<file path="src/rtl/interrupt_sequencer_if.sv">
// Bus between the interrupt sequencer and the multicycle core: request and
// return inputs from the core, hold/strobe/vector outputs back to its controller.
interface interrupt_sequencer_if;
  logic        INT;
  logic        NMI;
  logic        INTD;
  logic        instrBoundary;
  logic        eret;
  logic        holdCtrl;
  logic        epcWrite;
  logic        pcVecWrite;
  logic [31:0] vectorAddr;
  logic        INA;
  logic [1:0]  inService;
  logic        isInterrupted;

  modport slave (
    input  INT, NMI, INTD, instrBoundary, eret,
    output holdCtrl, epcWrite, pcVecWrite, vectorAddr, INA, inService, isInterrupted
  );

  modport master (
    output INT, NMI, INTD, instrBoundary, eret,
    input  holdCtrl, epcWrite, pcVecWrite, vectorAddr, INA, inService, isInterrupted
  );
endinterface

</file>
<file path="src/rtl/interrupt_sequencer.sv">
// Interrupt entry sequencer: at an instruction boundary it freezes the controller,
// saves the PC to EPC, then vectors to the NMI or INT handler and tracks nesting.
module interrupt_sequencer #(
  parameter logic [31:0] VEC_INT = 32'h0000_0040,
  parameter logic [31:0] VEC_NMI = 32'h0000_0080
) (
  input logic clk,
  input logic reset,
  interrupt_sequencer_if.slave bus
);

  typedef enum logic [1:0] {IDLE, SAVE, VECTOR} state_t;

  state_t      state;
  logic        nmi_q;
  logic        nmi_pending;
  logic        kind_nmi;
  logic [1:0]  in_service;
  logic        hold_ctrl;
  logic        epc_write;
  logic        pc_vec_write;
  logic        ina;

  logic        nmi_edge;
  logic [1:0]  in_service_upd;
  logic        nmi_ok;
  logic        int_ok;

  // A return retires the innermost service level before eligibility is judged,
  // so a boundary in the same cycle already sees the lowered nesting.
  always_comb begin
    nmi_edge       = bus.NMI & ~nmi_q;
    in_service_upd = in_service;
    if (state == IDLE && bus.eret) begin
      if (in_service[1])
        in_service_upd[1] = 1'b0;
      else if (in_service[0])
        in_service_upd[0] = 1'b0;
    end
    nmi_ok = nmi_pending & ~in_service_upd[1];
    int_ok = bus.INT & ~bus.INTD & ~in_service_upd[1] & ~in_service_upd[0];
  end

  always_ff @(posedge clk) begin
    if (reset) begin
      state        <= IDLE;
      nmi_q        <= 1'b0;
      nmi_pending  <= 1'b0;
      kind_nmi     <= 1'b0;
      in_service   <= 2'b00;
      hold_ctrl    <= 1'b0;
      epc_write    <= 1'b0;
      pc_vec_write <= 1'b0;
      ina          <= 1'b0;
    end else begin
      nmi_q        <= bus.NMI;
      hold_ctrl    <= 1'b0;
      epc_write    <= 1'b0;
      pc_vec_write <= 1'b0;
      ina          <= 1'b0;

      // A fresh edge wins over the clear so a back-to-back NMI is never lost.
      if (nmi_edge)
        nmi_pending <= 1'b1;
      else if (state == SAVE && kind_nmi)
        nmi_pending <= 1'b0;

      case (state)
        IDLE: begin
          in_service <= in_service_upd;
          if (bus.instrBoundary && (nmi_ok || int_ok)) begin
            state     <= SAVE;
            kind_nmi  <= nmi_ok;
            epc_write <= 1'b1;
            hold_ctrl <= 1'b1;
          end
        end
        SAVE: begin
          state                <= VECTOR;
          pc_vec_write         <= 1'b1;
          hold_ctrl            <= 1'b1;
          ina                  <= ~kind_nmi;
          in_service[kind_nmi] <= 1'b1;
        end
        VECTOR: begin
          state <= IDLE;
        end
        default: begin
          state <= IDLE;
        end
      endcase
    end
  end

  assign bus.holdCtrl      = hold_ctrl;
  assign bus.epcWrite      = epc_write;
  assign bus.pcVecWrite    = pc_vec_write;
  assign bus.INA           = ina;
  assign bus.vectorAddr    = kind_nmi ? VEC_NMI : VEC_INT;
  assign bus.inService     = in_service;
  assign bus.isInterrupted = |in_service;

endmodule

</file>
<file path="src/flat_wrapper.sv">
// flat-port wrapper written by rule: the top's interface ports become plain ports
module interrupt_sequencer_flat 
#(
  parameter logic [31:0] VEC_INT = 32'h0000_0040,
  parameter logic [31:0] VEC_NMI = 32'h0000_0080
)
  (clk, reset, bus_INT, bus_NMI, bus_INTD, bus_instrBoundary, bus_eret, bus_holdCtrl, bus_epcWrite, bus_pcVecWrite, bus_vectorAddr, bus_INA, bus_inService, bus_isInterrupted);
  interrupt_sequencer_if bus_i ();
  input logic clk;
  input logic reset;
  input wire logic [$bits(bus_i.INT)-1:0] bus_INT;
  input wire logic [$bits(bus_i.NMI)-1:0] bus_NMI;
  input wire logic [$bits(bus_i.INTD)-1:0] bus_INTD;
  input wire logic [$bits(bus_i.instrBoundary)-1:0] bus_instrBoundary;
  input wire logic [$bits(bus_i.eret)-1:0] bus_eret;
  output wire logic [$bits(bus_i.holdCtrl)-1:0] bus_holdCtrl;
  output wire logic [$bits(bus_i.epcWrite)-1:0] bus_epcWrite;
  output wire logic [$bits(bus_i.pcVecWrite)-1:0] bus_pcVecWrite;
  output wire logic [$bits(bus_i.vectorAddr)-1:0] bus_vectorAddr;
  output wire logic [$bits(bus_i.INA)-1:0] bus_INA;
  output wire logic [$bits(bus_i.inService)-1:0] bus_inService;
  output wire logic [$bits(bus_i.isInterrupted)-1:0] bus_isInterrupted;
  assign bus_i.INT = bus_INT;
  assign bus_i.NMI = bus_NMI;
  assign bus_i.INTD = bus_INTD;
  assign bus_i.instrBoundary = bus_instrBoundary;
  assign bus_i.eret = bus_eret;
  assign bus_holdCtrl = bus_i.holdCtrl;
  assign bus_epcWrite = bus_i.epcWrite;
  assign bus_pcVecWrite = bus_i.pcVecWrite;
  assign bus_vectorAddr = bus_i.vectorAddr;
  assign bus_INA = bus_i.INA;
  assign bus_inService = bus_i.inService;
  assign bus_isInterrupted = bus_i.isInterrupted;
  interrupt_sequencer #(.VEC_INT(VEC_INT), .VEC_NMI(VEC_NMI)) u_core (.clk(clk), .reset(reset), .bus(bus_i));
endmodule
</file>
<file path="config.mk">
export PLATFORM = ihp-sg13g2
export DESIGN_NAME = interrupt_sequencer_flat
export DESIGN_NICKNAME = d
export VERILOG_FILES = /design/src/rtl/interrupt_sequencer_if.sv /design/src/rtl/interrupt_sequencer.sv /design/src/flat_wrapper.sv
export SDC_FILE = /design/constraint.sdc
export NUM_CORES = 1
export LEC_CHECK = 0
export ABC_AREA = 1
export BUFFER_PORTS_ARGS = -buffer_cell sg13g2_buf_1
export CAP_MARGIN = 30
export CORE_AREA = 17 17 80 83
export DETAILED_ROUTE_END_ITERATION = 12
export DIE_AREA = 0 0 97 100
export PLACE_DENSITY = 0.61
export SETUP_SLACK_MARGIN = 0.1
export SLEW_MARGIN = 30
export SYNTH_ARGS = -nofsm -noshare
export SYNTH_HDL_FRONTEND = slang
export SYNTH_SLANG_ARGS = --single-unit
</file>
<file path="constraint.sdc">
create_clock -name clk -period 1.44 [get_ports clk]
set_input_delay 0 -clock clk [delete_from_list [all_inputs] [get_ports clk]]
set_output_delay 0 -clock clk [all_outputs]
set_load 0.01 [all_outputs]
</file>
==> flow_summary.toml, run 1 <==
[placed_design]
dp.cells = 112
dpl.hpwl_um = 1920
post_dp_cell_area_um2 = 1330
port_buffers = 15
place.gp.congestion = 0.545
dp_slack_ps = 641

[timing]
period_minus_slack_ps = 810
drv_fanout = 0
maxSlewHeadroom_pct = 93.3
fin_skew_ps = 1.34
worst_slack_ps = 630
fin_crit_sh_pct = 56.3
slew_violations = 0
rsz0062_at_grt = "false"
setup_viol = 0
worstMarginPinSlew_ps = 167
finalSetupTns_ps = 0
max_clock_freq_mhz = 1230
hold_viol_final = 0

[routing]
vias = 455
wire_per_inst_um = 18.5
drt_wl_total_um = 2170
drt-pass1-iter-count = 4
ant_nets = 0
drtIter0Drc = 16
remaining_drc_errors = 0
vias_per_cell = 3.89

[clocking]
clock_latency_ps = 160
path_clk_slew_ps = 60
htreeDepth = 1
cts_root_buf = "buf_2"
tritoncts = "built"
cts_buffers = 3
cts_setup_buffers = 0
clock_sinks = 11
cts_buffer_depth = 2

[floorplanning]
fp.dieH_um = 100
initial_utilization_pct = 30.8
fp.dieW_um = 97
io-pin-count = 46
rows = 16
n_tap_cell = 0
die_area_um2 = 9700
coreArea_um2 = 3770

[layout]
layout_commonest_cell = "tielo"
syn2layout_area_growth_pct = 18.6
layout.cells.non_filler = 117
fillers = 259
diodes = 0
layout_common_cells = "30 x tielo, 15 x buf_1, 11 x dfrbpq_1, 11 x tiehi, 9 x inv_1"
fin_util_pct = 36.5
drive_above_1_share_pct = 12.0
nNetsFinal = 125
design_area_um2 = 1380

[critical_path]
r2r_start = "u_core.state[1]"
regToRegEndpoint = "u_core.kind_nmi"
crit_path_start = "u_core.state[1]"
worstPathArrival_ps = 860
path_class = "reg -> reg"
crit_fanout = 5
crit_end = "u_core.kind_nmi"
r2r_slack_ps = 630
cp-end-kind = "flip-flop"
r2r_cells = 6
start_kind = "flip-flop"
critPathRequiredTime_ps = 1490

[pwr]
power.density_nw_per_um2 = 438
vdd_drop_max_uv = 3840
power.leakage_uw = 0.151

[synth]
ys_types = 19
ys_seq_elements = 11
yosysTopAreaCell = "dfrbpq_1"
syn-instance-count = 89
synthTopCellsByArea = "dfrbpq_1 46%, buf_1 19%, nor2_1 4.4%, inv_1 3.7%, nand2_1 3.7%"
synth_top_area_share_pct = 46.3
ys_seq_area_share_pct = 46.3
syn-cell-area_um2 = 1160
syn_area_per_cell_um2 = 13.1
yosysWarnings = 1

[run_status]
status = "completed"

[worst_hold_path]
hold_class = "in -> reg"

[global_route]
grt_pass1_wl_um = 3410
antenna_found_initial = 0
overflow = 0
track_usage_pct = 3.41
grt_max_degree = 9
grt_pass1_vias = 523

[run]
maxCapViolCount = 0
==> how the worst min path moves through the flow <==
stage / from / end / slack [ps] / cells after the start
CTS: reset / u_core.kind_nmi / 70 / 2
floorplan: reset / u_core.kind_nmi / 50 / 1
detailed placement: bus_NMI / u_core.nmi_q / 170 / 2
global route: reset / u_core.kind_nmi / 70 / 2
global placement: bus_NMI / u_core.nmi_q / 170 / 2
finish: reset / u_core.kind_nmi / 70 / 2
==> synthesized netlist by cell type, drive strengths merged <==
cell type  instances
nor2               9
nand3              2
nand2              9
dfrbpq            11
tielo              1
a22oi              1
tiehi              1
nor3               3
o21ai              2
buf               31
inv               10
nor2b              3
a21oi              6
==> flip-flops by register name, indices dropped and copies added, names as in the netlist <==
name / flops
u_core.bus.epcWrite: 1
u_core.bus.inService: 2
u_core.bus.pcVecWrite: 1
u_core.kind_nmi: 1
u_core.nmi_pending: 1
u_core.bus.INA: 1
u_core.state: 2
u_core.nmi_q: 1
u_core.bus.holdCtrl: 1
==> kinds of logic (layout without fill, tap and decap cells) <==
group / Yosys count / in the layout / synth area share (%)
other: 2 / 41 / 1.25
AOI/OAI and AO/OA: 9 / 9 / 8.11
buffers and inverters: 41 / 30 / 24.3
DFF: 11 / 11 / 46.3
and+or+nand+nor: 26 / 26 / 20.0
==> repair_timing <==
item | CTS | global route
hold endpoints to repair | 1 | 0
setup endpoints to repair | 0 | 0
resized for setup | 0 | 0
hold buffers | 1 | 0
==> per-layer routing <==
layer / global-route usage [%] / wire length, µm / vias to the layer above
Metal1: - / - / 264
Metal2: 8.26 / 1060 / 189
Metal3: 5.73 / 1100 / 2
Metal4: 0 / 3 / 0
Metal5: 0 / 0 / -
==> report_power, final <==
part	internal, µW	switching [µW]
Combinational	19.2	48.1
Sequential	428	5.40
Clock	43.6	60.2
Total	491	114
==> layout make-up <==
class | count | area (µm²) | share of cell area, %
inverter | 10 | 58.1 | 4.21
sequential | 11 | 539 | 39.1
clock buffer | 3 | 27.2 | 1.97
multi-input combinational | 35 | 327 | 23.7
tie | 41 | 298 | 21.6
clock inverter | 1 | 5.44 | 0.395
timing repair buffer | 16 | 125 | 9.08
==> stage by stage <==
stage          hold WS (ps)  total power, µW
5_1_grt                69.9              636
4_1_cts                65.8              608
6_report               71.2              604
3_5_place_dp            169              503
3_3_place_gp            165              502
2_1_floorplan          49.9              500
==> critical path, stage by stage, from the launching register on <==
cell	delay, ps
dfrbpq_1	210
nor2_2	120
nand3_1	100
nor2_1	90
nand2_2	70
nand2_1	50
a21oi_2	50
(Power assumes the default switching activity.)
==> run 2, diff against run 1 <==
- ABC_AREA: 1 -> 0
- PLACE_DENSITY: 0.61 -> 0.6
- clock period: 1.44 -> 0.81 ns (I/O delays scaled with it)
==> run 2 against run 1 <==
Against the previous run: final cell count is the same; global-route usage is essentially flat; combinational power grew 140%; die area is the same; synthesized area shrank 1.7%; sequential power grew 80%; non-clock buffer count grew 8; first-iteration DRC count grew 120%; via count grew 4.0%; register-to-register slack lost 590 ps; total power grew 86%; largest cell class unchanged; highest routed layer unchanged.
==> flow_summary.toml, run 2 <==
[placed_design]
dpl.hpwl_um = 1900
place.gp.congestion = 0.563
port_buffers = 15
dp.cells = 106
dp_slack_ps = -0.749

[critical_path]
max_stage_delay_ps = 200
worstPathArrival_ps = 820
r2r_slack_ps = 40
crit_fanout = 3
start_kind = "flip-flop"
path_delay_family = "simple AND/OR/NAND/NOR gates"
r2r_cells = 5
crit_path_cell_trace = "nor2_2 > nand3_1 > buf_4 > buf_1 > nor3_2"
critPathRequiredTime_ps = 850
cp-end-kind = "flip-flop"
cp.depth = 5
path_class = "reg -> reg"
slowest_stage = "dfrbpq_2"
crit_buf_inv = 2

[floorplanning]
initial_utilization_pct = 30.3
fp.dieW_um = 97
fp.dieH_um = 100
rows = 16
io-pin-count = 46
n_tap_cell = 0
coreArea_um2 = 3770
die_area_um2 = 9700

[pwr]
switchingPower_uw = 217
p_int_uw = 905
seqPwrFrac_pct = 69.4
p_clk_share_pct = 16.5
vdd_drop_max_uv = 2250
switching_share_pct = 19.3
finalPower_uw = 1120
combPwrFrac_pct = 14.2
power.leakage_uw = 0.147
power.density_nw_per_um2 = 767

[timing]
finalSetupTns_ps = 0
fin_crit_sh_pct = 95.4
setup_viol = 0
hold-worst-slack_ps = 79.0
worstMarginPinSlew_ps = 200
slew_violations = 0
rsz0062_at_grt = "true"
max_clock_freq_mhz = 1290
hold_viol_final = 0
drv_fanout = 0
period_minus_slack_ps = 773
fin_skew_ps = 8.13
worst_slack_ps = 37.2
maxSlewHeadroom_pct = 92.0

[clocking]
cts_buffers = 3
path_clk_slew_ps = 70
cts_root_buf = "buf_2"
clock_sinks = 11
htreeDepth = 1
tritoncts = "built"
cts_buffer_depth = 2
clock_latency_ps = 160

[routing]
drt_wl_total_um = 2330
drt-pass1-iter-count = 4
wire_per_inst_um = 19.9
ant_nets = 0
remaining_drc_errors = 0
drtIter0Drc = 35
vias = 473
vias_per_cell = 4.04

[worst_hold_path]
whs_path_depth = 2
hold_class = "in -> reg"

[layout]
drive_above_1_share_pct = 17.9
fillers = 252
diodes = 0
layout_common_cells = "30 x tielo, 21 x buf_1, 11 x tiehi"
layout_commonest_cell = "tielo"
syn2layout_area_growth_pct = 27.9
nNetsFinal = 125
layout.cells.non_filler = 117

[global_route]
grt_max_degree = 9
track_usage_pct = 3.45
grt_pass1_wl_um = 3450
antenna_found_initial = 0
overflow = 0
grt_pass1_vias = 506

[synth]
syn_area_per_cell_um2 = 13.9
yosysMostFrequentCell = "buf_1"
yosysTopAreaCell = "dfrbpq_1"
synthTopCellsByArea = "dfrbpq_1 47%, buf_1 20%, a21oi_1 3.2%, nand2b_1 3.2%, nor2b_1 3.2%"
ys_seq_area_share_pct = 47.1
ys_top_cells_by_count = "31 x buf_1, 11 x dfrbpq_1, 5 x inv_1"
ys_types = 23
ys.flop_type = "dfrbpq_1"
syn-instance-count = 82
syn-cell-area_um2 = 1140
ys_seq_elements = 11
synth_top_area_share_pct = 47.1
yosysWarnings = 1

[run_status]
status = "completed"

[run]
maxCapViolCount = 0
## run 2: cell types whose count changed after synthesis, moves of 3 or more
| cell | delta |
|---|---|
| inv_1 | -3 |
| nand2_1 | -5 |
| nor2_1 | -6 |
| nand2b_1 | +4 |
| nand2_2 | -3 |
## run 2: final timing paths
path,start,endpoint
max,u_core.state[1],u_core.state[0]
min,reset,u_core.nmi_q
max reg2reg,u_core.state[1],u_core.state[0]
min reg2reg,u_core.bus.inService[0],u_core.bus.inService[0]
## run 2: kinds of logic after synthesis
family | share of synthesized area [%]
buffers and inverters | 23.3
other | 1.27
AND/OR/NAND/NOR | 18.6
flip-flops | 47.1
multiplexers | 1.59
AO/OA/AOI/OAI | 8.09
## run 2: layer usage
metal	routed length, µm	share of wire, %	up-vias	GRT usage, %
Metal3	1180	50	9	6.11
Metal1	-	-	267	-
Metal2	1100	47	197	7.94
Metal5	0	0	-	0
Metal4	59	2.5	0	0
## run 2: timing repair
action / CTS / global route
endpoints found under the setup margin: 7 / 8
pin swaps: 4 / 4
endpoints found under the hold margin: 1 / 0
gates resized for setup: 6 / 5
hold buffers: 1 / 0
setup buffers: 4 / 2
## run 2: final cells by class
| class | instances | area [µm²] | share of cell area (%) |
|---|---|---|---|
| clock buffers | 3 | 27.2 | 1.86 |
| clock inverters | 1 | 5.44 | 0.372 |
| inverters | 5 | 29.0 | 1.99 |
| multi-input cells | 32 | 365 | 24.9 |
| flip-flops and latches | 11 | 546 | 37.3 |
| tie cells | 41 | 298 | 20.3 |
| repair buffers | 24 | 192 | 13.2 |
## run 2: metrics by stage
| step | instance area [µm²] | utilization (%) |
|---|---|---|
| final | 1460 | 38.8 |
| after global routing | 1460 | 38.8 |
| after CTS | 1430 | 37.9 |
| after detailed placement | 1320 | 34.9 |
| after global placement | 1320 | 34.9 |
| after floorplan | 1430 | - |
## run 2: power groups by stage
stage               Sequential [µW]  Clock [µW]  Combinational [µW]
floorplan                       792           0                 122
global route                    779         213                 179
global placement                791           0                 125
finish                          778         185                 159
CTS                             776         191                 146
detailed placement              791           0                 127
==> run 3, diff against run 2 <==
- CORE_AREA: 17 17 80 83 -> 18 18 81 84
- DIE_AREA: 0 0 97 100 -> 0 0 99 102
- SETUP_SLACK_MARGIN: 0.1 -> unset
- clock period: 0.81 -> 0.8 ns (I/O delays scaled with it)
==> run 3 against run 2 <==
Against the previous run: final cell count shrank 2.6%; highest routed layer unchanged; sequential share of layout area up 1.5 points; critical path type unchanged; clock skew shrank 3.5 ps.
==> flow_summary.toml, run 3 (same netlist as run 2, synthesis figures left out) <==
[run_status]
status = "completed"

[clocking]
clock_latency_ps = 160
cts_buffer_depth = 2
cts_buffers = 3
cts_root_buf = "buf_2"
clock_sinks = 11
path_clk_slew_ps = 60
tritoncts = "built"
htreeDepth = 1

[placed_design]
dp.cells = 109
place.gp.congestion = 0.564
port_buffers = 15
dpl.hpwl_um = 1910

[pwr]
power.density_nw_per_um2 = 801
vdd_drop_max_uv = 3500
power.leakage_uw = 0.164

[timing]
drv_fanout = 0
rsz0062_at_grt = "true"
period_minus_slack_ps = 759
hold_viol_final = 0
maxSlewHeadroom_pct = 94.0
fin_crit_sh_pct = 94.9
slew_violations = 0
max_clock_freq_mhz = 1320
setup_viol = 0
fin_skew_ps = 4.62
worstMarginPinSlew_ps = 151

[floorplanning]
fp.dieW_um = 99
initial_utilization_pct = 28.5
rows = 17
io-pin-count = 46
die_area_um2 = 10100
n_tap_cell = 0
fp.dieH_um = 102
coreArea_um2 = 4010

[critical_path]
worstPathArrival_ps = 810
crit_path_start = "u_core.state[1]"
r2r_start = "u_core.state[1]"
crit_fanout = 3
path_delay_family = "simple AND/OR/NAND/NOR gates"
cp-end-kind = "flip-flop"
crit_buf_inv = 0
start_kind = "flip-flop"
path_class = "reg -> reg"
crit_path_cell_trace = "nor2_2 > nand3_1 > mux2_1 > nand2b_1"
max_stage_delay_ps = 190
slowest_stage = "dfrbpq_1"
critPathRequiredTime_ps = 850

[global_route]
antenna_found_initial = 0
grt_pass1_vias = 481
overflow = 0
grt_pass1_wl_um = 3130
track_usage_pct = 2.94
grt_max_degree = 7

[layout]
layout_commonest_cell = "tielo"
drive_above_1_share_pct = 7.02
layout.cells.non_filler = 114
syn2layout_area_growth_pct = 21.4
nNetsFinal = 122
layout_common_cells = "30 x tielo, 20 x buf_1, 11 x dfrbpq_1, 11 x tiehi, 6 x inv_1"
diodes = 0
fin_util_pct = 34.6

[routing]
wire_per_inst_um = 19.0
drtIter0Drc = 19
drt-pass1-iter-count = 4
drt_wl_total_um = 2160
vias = 465
wl_metal3_um = 1080
wl_metal4_um = 36
drt-metal2-wl_um = 1050
ant_nets = 0
vias_per_cell = 4.08
remaining_drc_errors = 0

[worst_hold_path]
hold_class = "in -> reg"
hp-start = "reset"

[run]
maxCapViolCount = 0
-- run 3: worst paths after layout --
check / end / slack, ps / cells past startpoint
worst min-delay path: u_core.state[1] / 40 / 2
worst min register to register: u_core.nmi_pending / 350 / 3
worst max-delay path: u_core.kind_nmi / 40 / 4
worst max register to register: u_core.kind_nmi / 40 / 4
-- run 3: layout make-up --
class / instances / area [µm²]
repair buffers: 21 / 161
multi-input cells: 32 / 330
inverters: 5 / 27.2
tie cells: 41 / 298
clock buffers: 3 / 27.2
flip-flops and latches: 11 / 539
fillers: 280 / 2620
clock inverters: 1 / 5.44
-- run 3: worst register-to-register path, delay by kind of cell (launching register included) --
family / cells / stage delay (ps)
and+or+nand+nor: 3 / 280
muxes: 1 / 180
DFF: 1 / 190
-- run 3: metal layers --
layer	global-route usage (%)	share of wire [%]	vias up
Metal3	5.43	50	8
Metal1	-	-	262
Metal2	6.39	49	195
Metal5	0	0	-
Metal4	0	1.7	0
-- run 3: report_power, final --
part | switching [µW] | internal, µW
logic | 91.6 | 51.3
registers | 12.0 | 774
clock network | 105 | 78.5
total | 208 | 904
-- run 3: stage by stage --
| stage | power [µW] | setup WS (ps) | area (µm²) | hold slack, ps | TNS [ps] |
|---|---|---|---|---|---|
| finish | 1110 | 40.7 | 1390 | 44.2 | 0 |
| global route | 1160 | -26.1 | 1390 | 41.6 | -57.3 |
| CTS | 1110 | 14.5 | 1380 | 34.5 | 0 |
| detailed placement | 930 | 37.2 | 1330 | 174 | 0 |
| global placement | 928 | 65.7 | 1330 | 170 | 0 |
| floorplan | 923 | 35.9 | 1430 | 90.0 | 0 |
-- run 3: timing repair --
action                                  in CTS  in global routing
endpoints found under the hold margin        1                  0
gates resized for setup                      0                  2
hold buffers                                 1                  0
setup buffers                                0                  0
endpoints found under the setup margin       0                  4
